$ cat src/rtl/uart_pkg.sv
// Shared UART definitions: transmit FSM state encoding and counter width helpers.
package uart_pkg;

  typedef enum logic [2:0] {
    IDLE   = 3'd0,
    FETCH  = 3'd1,
    START  = 3'd2,
    DATA   = 3'd3,
    PARITY = 3'd4,
    STOP   = 3'd5
  } tx_state_t;

  // Width of a counter that must reach clks_per_bit-1 (never narrower than 1 bit).
  function automatic int baud_cnt_width(input int clks_per_bit);
    return (clks_per_bit > 1) ? $clog2(clks_per_bit) : 1;
  endfunction

  // Width of a counter that must reach data_width-1 (never narrower than 1 bit).
  function automatic int bit_cnt_width(input int data_width);
    return (data_width > 1) ? $clog2(data_width) : 1;
  endfunction

endpackage

$ cat src/rtl/uart_baud_gen.sv
// Baud divider shared by the UART transmitter and receiver. The counter runs
// 0..CLKS_PER_BIT-1 and wraps; tick marks the last cycle of each bit period.
module uart_baud_gen
  import uart_pkg::*;
#(
  parameter int CLKS_PER_BIT = 16
) (
  input  logic clk,
  input  logic rst,
  input  logic clear,
  output logic tick
);

  localparam int               CNT_W    = baud_cnt_width(CLKS_PER_BIT);
  localparam logic [CNT_W-1:0] CNT_LAST = CNT_W'(CLKS_PER_BIT - 1);

  logic [CNT_W-1:0] cnt_r;

  // Bit-period counter: held at zero while cleared so a new bit starts aligned.
  always_ff @(posedge clk or negedge rst) begin
    if (!rst) begin
      cnt_r <= {CNT_W{1'b0}};
    end else if (clear) begin
      cnt_r <= {CNT_W{1'b0}};
    end else if (cnt_r == CNT_LAST) begin
      cnt_r <= {CNT_W{1'b0}};
    end else begin
      cnt_r <= cnt_r + CNT_W'(1);
    end
  end

  assign tick = (cnt_r == CNT_LAST);

endmodule

$ cat src/rtl/uart_tx_fifo_reader.sv
// UART transmit engine on the read side of the TX FIFO: pops one word per
// frame and shifts it out as start bit, LSB-first data, optional parity and
// stop bit(s). The line output comes straight from a flop.
module uart_tx_fifo_reader
  import uart_pkg::*;
#(
  parameter int DATA_WIDTH   = 8,
  parameter int CLKS_PER_BIT = 16,
  parameter int PARITY_EN    = 0,
  parameter int PARITY_ODD   = 0,
  parameter int STOP_BITS    = 1
) (
  input  logic                  clk,
  input  logic                  rst,
  input  logic                  tx_en,
  input  logic                  fifo_empty,
  input  logic [DATA_WIDTH-1:0] fifo_dout,
  output logic                  fifo_ren,
  output logic                  tx,
  output logic                  busy,
  output logic                  tx_done
);

  localparam int               BIT_W     = bit_cnt_width(DATA_WIDTH);
  localparam logic [BIT_W-1:0] DATA_LAST = BIT_W'(DATA_WIDTH - 1);
  localparam logic [BIT_W-1:0] STOP_LAST = BIT_W'(STOP_BITS - 1);

  // Parity of a data word; odd selects the inverted (odd) sense.
  function automatic logic calc_parity(input logic [DATA_WIDTH-1:0] data, input logic odd);
    return (^data) ^ odd;
  endfunction

  tx_state_t             state_r, next_state_s;
  logic [DATA_WIDTH-1:0] shift_r, shift_next_s;
  logic [BIT_W-1:0]      bit_cnt_r, bit_cnt_next_s;
  logic                  parity_r, parity_next_s;
  logic                  tx_r, tx_next_s;
  logic                  start_req_s;
  logic                  baud_clear_s, baud_tick_s;

  assign start_req_s = tx_en & ~fifo_empty;

  uart_baud_gen #(
    .CLKS_PER_BIT(CLKS_PER_BIT)
  ) u_baud (
    .clk  (clk),
    .rst  (rst),
    .clear(baud_clear_s),
    .tick (baud_tick_s)
  );

  // FSM state register.
  always_ff @(posedge clk or negedge rst) begin
    if (!rst) begin
      state_r <= IDLE;
    end else begin
      state_r <= next_state_s;
    end
  end

  // FSM next-state logic; bit and stop-bit boundaries come from the baud tick.
  always_comb begin
    next_state_s = state_r;
    case (state_r)
      IDLE: begin
        if (start_req_s) next_state_s = FETCH;
        else             next_state_s = IDLE;
      end
      FETCH: next_state_s = START;
      START: begin
        if (baud_tick_s) next_state_s = DATA;
        else             next_state_s = START;
      end
      DATA: begin
        if (baud_tick_s && (bit_cnt_r == DATA_LAST)) begin
          if (PARITY_EN != 0) next_state_s = PARITY;
          else                next_state_s = STOP;
        end else begin
          next_state_s = DATA;
        end
      end
      PARITY: begin
        if (baud_tick_s) next_state_s = STOP;
        else             next_state_s = PARITY;
      end
      STOP: begin
        if (baud_tick_s && (bit_cnt_r == STOP_LAST)) next_state_s = IDLE;
        else                                         next_state_s = STOP;
      end
      default: next_state_s = IDLE;
    endcase
  end

  // FSM outputs: pop strobe (gated by reset so nothing pops while held), busy, done, baud clear.
  always_comb begin
    fifo_ren     = 1'b0;
    tx_done      = 1'b0;
    baud_clear_s = 1'b0;
    case (state_r)
      IDLE: begin
        fifo_ren     = rst & start_req_s;
        baud_clear_s = 1'b1;
      end
      FETCH: baud_clear_s = 1'b1;
      STOP: begin
        if (baud_tick_s && (bit_cnt_r == STOP_LAST)) tx_done = 1'b1;
        else                                         tx_done = 1'b0;
      end
      default: begin
        fifo_ren     = 1'b0;
        tx_done      = 1'b0;
        baud_clear_s = 1'b0;
      end
    endcase
    busy = (state_r != IDLE) | fifo_ren;
  end

  // Datapath next values: load in FETCH, shift on data bit boundaries, count bits and stop bits.
  always_comb begin
    shift_next_s   = shift_r;
    bit_cnt_next_s = bit_cnt_r;
    parity_next_s  = parity_r;
    case (state_r)
      FETCH: begin
        shift_next_s   = fifo_dout;
        parity_next_s  = calc_parity(fifo_dout, (PARITY_ODD != 0));
        bit_cnt_next_s = {BIT_W{1'b0}};
      end
      DATA: begin
        if (baud_tick_s) begin
          shift_next_s = {1'b0, shift_r[DATA_WIDTH-1:1]};
          if (bit_cnt_r == DATA_LAST) bit_cnt_next_s = {BIT_W{1'b0}};
          else                        bit_cnt_next_s = bit_cnt_r + BIT_W'(1);
        end else begin
          shift_next_s = shift_r;
        end
      end
      STOP: begin
        if (baud_tick_s && (bit_cnt_r != STOP_LAST)) bit_cnt_next_s = bit_cnt_r + BIT_W'(1);
        else if (baud_tick_s)                        bit_cnt_next_s = {BIT_W{1'b0}};
        else                                         bit_cnt_next_s = bit_cnt_r;
      end
      default: begin
        shift_next_s   = shift_r;
        bit_cnt_next_s = bit_cnt_r;
        parity_next_s  = parity_r;
      end
    endcase
  end

  // Line level for the coming cycle, derived from the state being entered.
  always_comb begin
    tx_next_s = 1'b1;
    case (next_state_s)
      START:   tx_next_s = 1'b0;
      DATA:    tx_next_s = shift_next_s[0];
      PARITY:  tx_next_s = parity_next_s;
      default: tx_next_s = 1'b1;
    endcase
  end

  // Datapath registers, including the glitch-free line flop.
  always_ff @(posedge clk or negedge rst) begin
    if (!rst) begin
      shift_r   <= {DATA_WIDTH{1'b0}};
      bit_cnt_r <= {BIT_W{1'b0}};
      parity_r  <= 1'b0;
      tx_r      <= 1'b1;
    end else begin
      shift_r   <= shift_next_s;
      bit_cnt_r <= bit_cnt_next_s;
      parity_r  <= parity_next_s;
      tx_r      <= tx_next_s;
    end
  end

  assign tx = tx_r;

endmodule

$ cat config.mk
export PLATFORM = ihp-sg13g2
export DESIGN_NAME = uart_tx_fifo_reader
export DESIGN_NICKNAME = d
export VERILOG_FILES = /design/src/rtl/uart_pkg.sv /design/src/rtl/uart_baud_gen.sv /design/src/rtl/uart_tx_fifo_reader.sv
export SDC_FILE = /design/constraint.sdc
export NUM_CORES = 1
export LEC_CHECK = 0
export ABC_AREA = 1
export BUFFER_PORTS_ARGS = -buffer_cell sg13g2_buf_1
export CAP_MARGIN = 20
export CORE_AREA = 20 20 83 86
export CTS_CLUSTER_SIZE = 4
export DETAILED_ROUTE_END_ITERATION = 8
export DIE_AREA = 0 0 103 106
export GPL_ROUTABILITY_DRIVEN = 0
export PLACE_DENSITY_LB_ADDON = 0.25
export SYNTH_ARGS = -nofsm -noshare
export SYNTH_HDL_FRONTEND = slang
export SYNTH_SLANG_ARGS = --single-unit
$ cat constraint.sdc
create_clock -name clk -period 1.2 [get_ports clk]
set_clock_uncertainty 0.15 [all_clocks]
set_input_delay 0.24 -clock clk [delete_from_list [all_inputs] [get_ports clk]]
set_output_delay 0.24 -clock clk [all_outputs]
set_load 0.05 [all_outputs]
==> results.toml, run 1 <==
[logic_synthesis]
yosys_most_used_dff = "dfrbpq_1"
synth_warnings = 1
synthDominantCellAreaShare_pct = 48.88
ys_seq_area_share_pct = 48.88
synth_commonest_cells = "30 x nand2_1, 20 x dfrbpq_1, 14 x inv_1, 14 x nor2_1, 9 x nor3_1"
synth_top_cell_by_area = "dfrbpq_1"
synth-seq-cells = 20
post-synth-top-count-cell = "nand2_1"
yosys-top-cells-area = "dfrbpq_1 49%, nand2_1 11%, nor2_1 5.1%"
syn_inst = 138
synth.cell_area_mm2 = 0.002005
ys_types = 18
synth_fp_nets = 150
avgSynthCellArea_um2 = 14.53

[timing]
hold_ws_ns = 0.1117
setup_violations = 6
fanout_violations = 0
finalSetupTns_ns = -0.2231
slew-limit-headroom_pct = 90.45
slew_violations = 0
finalHoldViolCount = 0
fmax_mhz = 785.2
tightest_slew_ns = 0.2394
final.setup.worst_slack_ns = -0.07354
period_share_pct = 106.1
rsz0062_at_grt = "yes"
fin_crit_ns = 1.274

[hold_path]
whs_endpoint = "shift_r[7]"
hold_path_class = "primary input to register"
min_from = "fifo_dout[7]"
min_path_cells = 3

[place]
dpl_cell_area_mm2 = 0.002250
place_ws_ns = 0.009233
dp_cells = 163
dp_hpwl_um = 2635
io_buffer_count = 15

[cells_and_area]
fill_cells = 183
fin_nets = 198
layout-drive-gt1-share_pct = 32.07
final_cell_area_mm2 = 0.002544
area_delta_synth_final_pct = 26.88
finalNonFillerCells = 184
diodes = 0
utilization_pct = 67.40

[setup_path]
crit_start = "state_r[0]"
crit_fanout = 4
worstReg2RegStart = "u_baud.cnt_r[0]"
reg2regPathDepth = 10
critical_path_class = "register to output pin"
required_ns = 0.81
crit_arrival_ns = 0.88
reg2reg_slack_ns = -0.05
crit_path_end_kind = "output pin"
startpoint_type = "register"
reg2reg_to = "tx"

[global_routing]
grt_pass1_wl_um = 6314
antenna_found_initial = 0
gr-usage-all-layers_pct = 5.394
grt_max_degree = 9
overflow = 0
grt_pass1_vias = 1112

[detailed_routing]
drcViolationCount = 0
via_per_inst = 5.620
vias = 1034
wl_um = 3752
firstDrtPassIters = 4
ant_nets = 0
drtIter0Drc = 130
wl_per_cell_um = 20.39

[floorplan]
initial_core_util_pct = 53.13
die_y_um = 106
ios = 16
chipWidth_um = 103
core-area_mm2 = 0.003774
dieArea_mm2 = 0.01092
fp-row-count = 16
taps = 0

[pwr]
vdd_drop_max_uv = 6387
p_leak_nw = 93.45
power_mw = 1.203
power_density_mw_per_mm2 = 472.9

[clock_network]
clk_path_buf_depth = 2
cts-root-buf = "buf_2"
hold_buffers = 0
clk_latency_ns = 0.20
clkTransAtPathRegs_ns = 0.06
cts_tree = "done"
numCtsBuffers = 5
cts.htree.levels = 2
clock-sinks = 20

[run]
cap_viol_max_count = 0

[status]
violations = "setup timing"
status = "finished, violations left"
[metal layers]
metal	share of wire, %	global-route usage, %	routed length (um)
Metal2	54	14.71	2017
Metal3	41	7.768	1539
Metal4	5.2	0.1839	196
Metal5	0	0	0
[where the power goes]
part,total [mW],internal (mW),switching [mW]
Clock,0.219,0.0828,0.136
Combinational,0.0797,0.0363,0.0435
Sequential,0.904,0.898,0.00566
Total,1.20,1.02,0.186
[kinds of logic after synthesis]
kind of cell	count (synthesis)	share of synthesized area (%)
simple gates	73	30.41
buf+inv	19	5.612
xor+xnor	9	6.517
compound gates	17	8.585
flops	20	48.88
[how the worst max path moves through the flow]
stage	to	slack [ns]	cells after the start
2_1_floorplan	busy	-0.02	3
4_1_cts	busy	-0.07	4
6_report	tx_done	-0.07	6
3_3_place_gp	tx	0.06	9
5_1_grt	busy	-0.15	4
3_5_place_dp	tx	0.009	9
[cell type report]
type                       count  area, um2  share of cell area (%)
timing repair buffer          41      384.7                   15.12
clock buffer                   5      45.36                   1.783
sequential                    20      988.8                   38.87
multi-input combinational     99       1012                   39.80
inverter                      19      112.5                   4.422
[worst max-delay path, stage by stage, from the launching register on]
cell and delay (ns):
dfrbpq_2 0.22, inv_2 0.06, nor2_2 0.06, inv_1 0.04, nor2_2 0.07, nor2b_2 0.13, buf_8 0.10
[layout by cell type, fill, tap and decap left out, types with 3 or more instances in the layout]
cell	instances
nand2_2	20
buf_2	8
nor2_1	11
nor3_2	5
xnor2_1	5
dfrbpq_1	15
a22oi_1	7
inv_1	14
dfrbpq_2	5
buf_1	33
buf_8	5
nand2b_1	3
nand2_1	17
inv_2	5
nor2_2	7
xor2_1	4
nor3_1	5
o21ai_1	5
a21oi_1	3
[repair_timing]
item,in CTS,in global routing
setup buffers,14,5
endpoints found under the setup margin,5,15
resized for setup,11,23
pin swaps,6,11
[state kept, by name (all words and copies together) (netlist names)]
| name | cells |
|---|---|
| bit_cnt_r | 3 |
| tx | 1 |
| parity_r | 1 |
| state_r | 3 |
| u_baud.cnt_r | 4 |
| shift_r | 8 |
No activity file was read; power rests on OpenSTA's default activity.
==> run 2, diff against run 1 <==
CELL_PAD_IN_SITES_DETAIL_PLACEMENT = 0   (was default)
CELL_PAD_IN_SITES_GLOBAL_PLACEMENT = 2   (was default)
CORE_AREA = default   (was 20 20 83 86)
CORE_MARGIN = 20   (was default)
CORE_UTILIZATION = 36   (was default)
DIE_AREA = default   (was 0 0 103 106)
==> run 2 against run 1 <==
The flow still finishes with violations (setup timing); clock power grew 37%; sequential share of layout area fell by 1.1 points; critical path depth down 1; total power up 7.0%; count of clock-buffer cells in the layout unchanged; fmax fell by 0.87%; routed wire length grew 1.9%; die area up 20%; sequential power is essentially flat; worst hold slack worse by 0.0087 ns; global-route usage down 1.1 points; critical endpoint is now busy; largest cell class unchanged.
==> results.toml, run 2 (synthesized netlist as in run 1, its figures left out) <==
[status]
status = "finished, violations left"
violations = "setup timing"

[global_routing]
grt_pass1_vias = 1060
grt_pass1_wl_um = 6012
gr-usage-all-layers_pct = 4.259
grt_max_degree = 9
overflow = 0
antenna_found_initial = 0

[cells_and_area]
final_cell_area_mm2 = 0.002611
fin_nets = 201
final_cell_mix = "31 x buf_1, 19 x nand2_2, 18 x nand2_1, 17 x dfrbpq_1, 14 x inv_1"
largest_reg_flops = 8
multi_input_area_um2 = 996.1
diodes = 0
top_register = "shift_r"
area_delta_synth_final_pct = 30.23
seqCellArea_um2 = 985.2
layout-drive-gt1-share_pct = 31.55
fill_cells = 329
reg_top3 = "shift_r: 8 flops, u_baud.cnt_r: 4 flops"
layout_commonest_cell = "buf_1"

[timing]
fanout_violations = 0
period_share_pct = 107.1
finalSetupTns_ns = -0.4441
fmax_mhz = 778.4
rsz0062_at_grt = "yes"
tightest_slew_ns = 0.2188
fin_crit_ns = 1.285
finalHoldViolCount = 0
slew_violations = 0
slew-limit-headroom_pct = 91.27
final.setup.worst_slack_ns = -0.08472
setup_violations = 11

[detailed_routing]
via_per_inst = 5.439
vias = 1017
firstDrtPassIters = 4
ant_nets = 0
wl_per_cell_um = 20.44
drtIter0Drc = 35
wl_um = 3823
drcViolationCount = 0

[clock_network]
clock-sinks = 20
clk_latency_ns = 0.19
numCtsBuffers = 5
clk_path_buf_depth = 2
clkTransAtPathRegs_ns = 0.04
hold_buffers = 0
cts.htree.levels = 2
cts-root-buf = "buf_4"
cts_tree = "done"

[place]
dpl_cell_area_mm2 = 0.002292
dp_hpwl_um = 2881
place_ws_ns = 0.01135
io_buffer_count = 15

[setup_path]
worstReg2RegStart = "u_baud.cnt_r[1]"
crit_start = "state_r[0]"
reg2reg_to = "tx"
reg2regPathDepth = 10
critical_path_class = "register to output pin"
crit_path_end_kind = "output pin"
required_ns = 0.81
crit_fanout = 2
crit_arrival_ns = 0.89
startpoint_type = "register"
reg2reg_slack_ns = -0.06
worstSetupEndpoint = "busy"

[floorplan]
chipWidth_um = 114.6
dieArea_mm2 = 0.01314
ios = 16
fp-row-count = 19
core-area_mm2 = 0.005343
die_y_um = 114.6
initial_core_util_pct = 37.52
taps = 0

[pwr]
switching_power_uw = 195.6
p_int_mw = 1.092
vdd_drop_max_uv = 3871
p_leak_nw = 183.6
p_clk_share_pct = 23.3
power_frac_comb_pct = 6.3
power.share.sequential_pct = 70.4
swShare_pct = 15.20
power_mw = 1.287
power_density_mw_per_mm2 = 493.1

[run]
cap_viol_max_count = 0

[hold_path]
hold_path_class = "primary input to register"
-- run 2: worst max-delay path, stage by stage (launching register included) --
cell and delay (ns):
dfrbpq_2 0.20, buf_8 0.08, nor3_2 0.10, nand2_2 0.08, o21ai_1 0.13, buf_8 0.12
-- run 2: layer usage --
| metal | vias up | routed length [um] | global-route usage [%] |
|---|---|---|---|
| Metal2 | 444 | 1990 | 10.39 |
| Metal3 | 20 | 1747 | 7.046 |
| Metal1 | 553 | - | - |
| Metal4 | 0 | 86 | 0 |
| Metal5 | - | 0 | 0 |
-- run 2: cell type report --
cell class,instances,area share [%]
multi-input combinational,99,38.15
inverter,19,4.309
timing repair buffer,44,17.03
clock buffer,5,2.780
sequential,20,37.73
-- run 2: how the worst min path moves through the flow --
stage | from | endpoint | slack, ns | cells past startpoint
final | fifo_dout[7] | shift_r[7] | 0.10 | 3
after global placement | shift_r[3] | shift_r[3] | 0.13 | 2
after detailed placement | shift_r[3] | shift_r[3] | 0.14 | 2
after floorplan | u_baud.cnt_r[0] | u_baud.cnt_r[0] | 0.11 | 1
after CTS | fifo_dout[7] | shift_r[7] | 0.10 | 3
after global routing | fifo_dout[7] | shift_r[7] | 0.12 | 3
-- run 2: what timing repair did --
| item | 4_1_cts | 5_1_grt |
|---|---|---|
| gates resized for setup | 8 | 25 |
| setup buffers | 7 | 9 |
| endpoints found under the setup margin | 5 | 16 |
| pin swaps | 7 | 8 |
-- run 2: stage by stage --
| stage | std cells | util, % | hold slack (ns) |
|---|---|---|---|
| finish | 187 | 48.86 | 0.1030 |
| global route | 187 | 48.86 | 0.1153 |
| CTS | 180 | 45.67 | 0.1030 |
| detailed placement | 168 | 42.89 | 0.1359 |
| global placement | 168 | 42.89 | 0.1345 |
| floorplan | 138 | - | 0.1090 |
-- run 2: power groups by stage --
stage                     logic (mW)  registers [mW]  clock network (mW)
final                         0.0812           0.907               0.300
after global routing          0.0901           0.907               0.329
after CTS                     0.0794           0.906               0.309
after detailed placement      0.0781           0.915                   0
after global placement        0.0774           0.915                   0
after floorplan               0.0469           0.914                   0
==> run 3, diff against run 2 <==
SKIP_CTS_REPAIR_TIMING = 1   (was default)
==> run 3 against run 2 <==
The flow still finishes with violations (setup timing); first-iteration DRC count is 54% higher; clock power hardly changed; core utilization shrank 2.2 points; total power fell by 0.25%; die area is the same; critical path depth stayed put; worst hold slack improved by 0.0019 ns; combinational power is 3.2% lower; fmax shrank 2.7%; highest routed layer unchanged; via count down 1.6%; critical endpoint unchanged; register-to-register slack better by 0.09 ns; final cell count shrank 3.2%; largest cell class is now registers.
==> results.toml, run 3 (synthesized netlist as in run 1, its figures left out) <==
[status]
status = "finished, violations left"
violations = "setup timing"

[clock_network]
clkTransAtPathRegs_ns = 0.04
clock-sinks = 20
cts-root-buf = "buf_4"
numCtsBuffers = 5
cts.htree.levels = 2
cts_tree = "done"
clk_path_buf_depth = 2
clk_latency_ns = 0.19

[cells_and_area]
multi_input_area_um2 = 963.4
largest_reg_flops = 8
layout-drive-gt1-share_pct = 26.52
fin_nets = 195
seqCellArea_um2 = 985.2
top_register = "shift_r"
fill_cells = 333
area_delta_synth_final_pct = 24.34
diodes = 0
finalNonFillerCells = 181
reg_top3 = "shift_r: 8 flops, u_baud.cnt_r: 4 flops"
final_cell_mix = "27 x nand2_1, 27 x buf_1, 17 x dfrbpq_1, 14 x inv_1, 11 x nor2_1"

[setup_path]
crit_path_max_incr_delay_ns = 0.20
critical_path_class = "register to output pin"
path_cells = "buf_8 -> nor3_2 -> nand2_2 -> o21ai_1 -> buf_8"
crit_path_end_kind = "output pin"
worst_path_most_repeated_cell = "buf_8"
cpMaxStageDelayCell = "dfrbpq_2"
crit_arrival_ns = 0.93
crit_fanout = 3
startpoint_type = "register"
required_ns = 0.81

[timing]
hold_ws_ns = 0.1048
slew-limit-headroom_pct = 91.27
slew_violations = 0
final.setup.worst_slack_ns = -0.1203
fanout_violations = 0
fmax_mhz = 757.4
period_share_pct = 110.0
tightest_slew_ns = 0.2188
setup_violations = 3
fin_crit_ns = 1.320
rsz0062_at_grt = "yes"
finalHoldViolCount = 0

[pwr]
vdd_drop_max_uv = 12210
power_mw = 1.284
p_leak_nw = 188.0
power_density_mw_per_mm2 = 515.2

[floorplan]
core-area_mm2 = 0.005343
dieArea_mm2 = 0.01314
chipWidth_um = 114.6
initial_core_util_pct = 37.52
fp-row-count = 19
taps = 0
ios = 16
die_y_um = 114.6

[detailed_routing]
wl_metal3_um = 1704
firstDrtPassIters = 4
via_per_inst = 5.530
ant_nets = 0
wl_per_cell_um = 20.96
vias = 1001
topRoutingLayerUsed = "Metal4"
wl_um = 3793
wl_metal2_um = 2033
metal4_length_um = 55
drtIter0Drc = 54
drcViolationCount = 0

[place]
io_buffer_count = 15
dp_cells = 168
dp_hpwl_um = 2881

[global_routing]
antenna_found_initial = 0
grt_max_degree = 9
overflow = 0
gr-usage-all-layers_pct = 4.170
grt_pass1_wl_um = 5875
grt_pass1_vias = 1031

[run]
cap_viol_max_count = 0

[hold_path]
hold_path_class = "primary input to register"
==> run 3: cell type report <==
class	count	share of cell area, %
Sequential cell	20	39.52
Multi-Input combinational cell	99	38.65
Timing Repair Buffer	38	14.41
Inverter	19	4.512
Clock buffer	5	2.911
==> run 3: layer usage <==
metal	track usage [%]	vias up
Metal2	10.09	449
Metal3	6.961	12
Metal5	0	-
Metal1	-	540
Metal4	0	0
==> run 3: report_power, final <==
| group | internal [mW] | switching [mW] |
|---|---|---|
| registers | 0.902 | 0.00411 |
| logic | 0.0348 | 0.0438 |
| clock network | 0.153 | 0.146 |
==> run 3: worst max-delay path, delay by kind of cell (launching register included) <==
family,cells,cell delay (ns)
AND/OR/NAND/NOR,2,0.21
AO/OA/AOI/OAI,1,0.13
flip-flops,1,0.20
buffers and inverters,2,0.20
==> run 3: through the flow <==
stage	TNS (ns)	worst slack [ns]	area, um2	utilization [%]
after floorplan	-0.01961	-0.01961	2019	-
after global placement	0	0.02554	2292	42.89
after detailed placement	0	0.01135	2292	42.89
after CTS	-0.4974	-0.1945	2364	44.24
after global routing	-0.7034	-0.1801	2493	46.66
final	-0.3241	-0.1203	2493	46.66
==> run 3: path summary, 6_finish.rpt <==
kind / start / endpoint / slack, ns / cells past startpoint
max in group asynchronous: rst / bit_cnt_r[1] / 0.41 / 3
min in group asynchronous: rst / state_r[0] / 0.27 / 2
worst min-delay path: fifo_dout[7] / shift_r[7] / 0.10 / 3
worst min register to register: shift_r[3] / shift_r[3] / 0.15 / 2
worst max-delay path: state_r[0] / busy / -0.12 / 5
worst max register to register: u_baud.cnt_r[1] / tx / 0.03 / 9
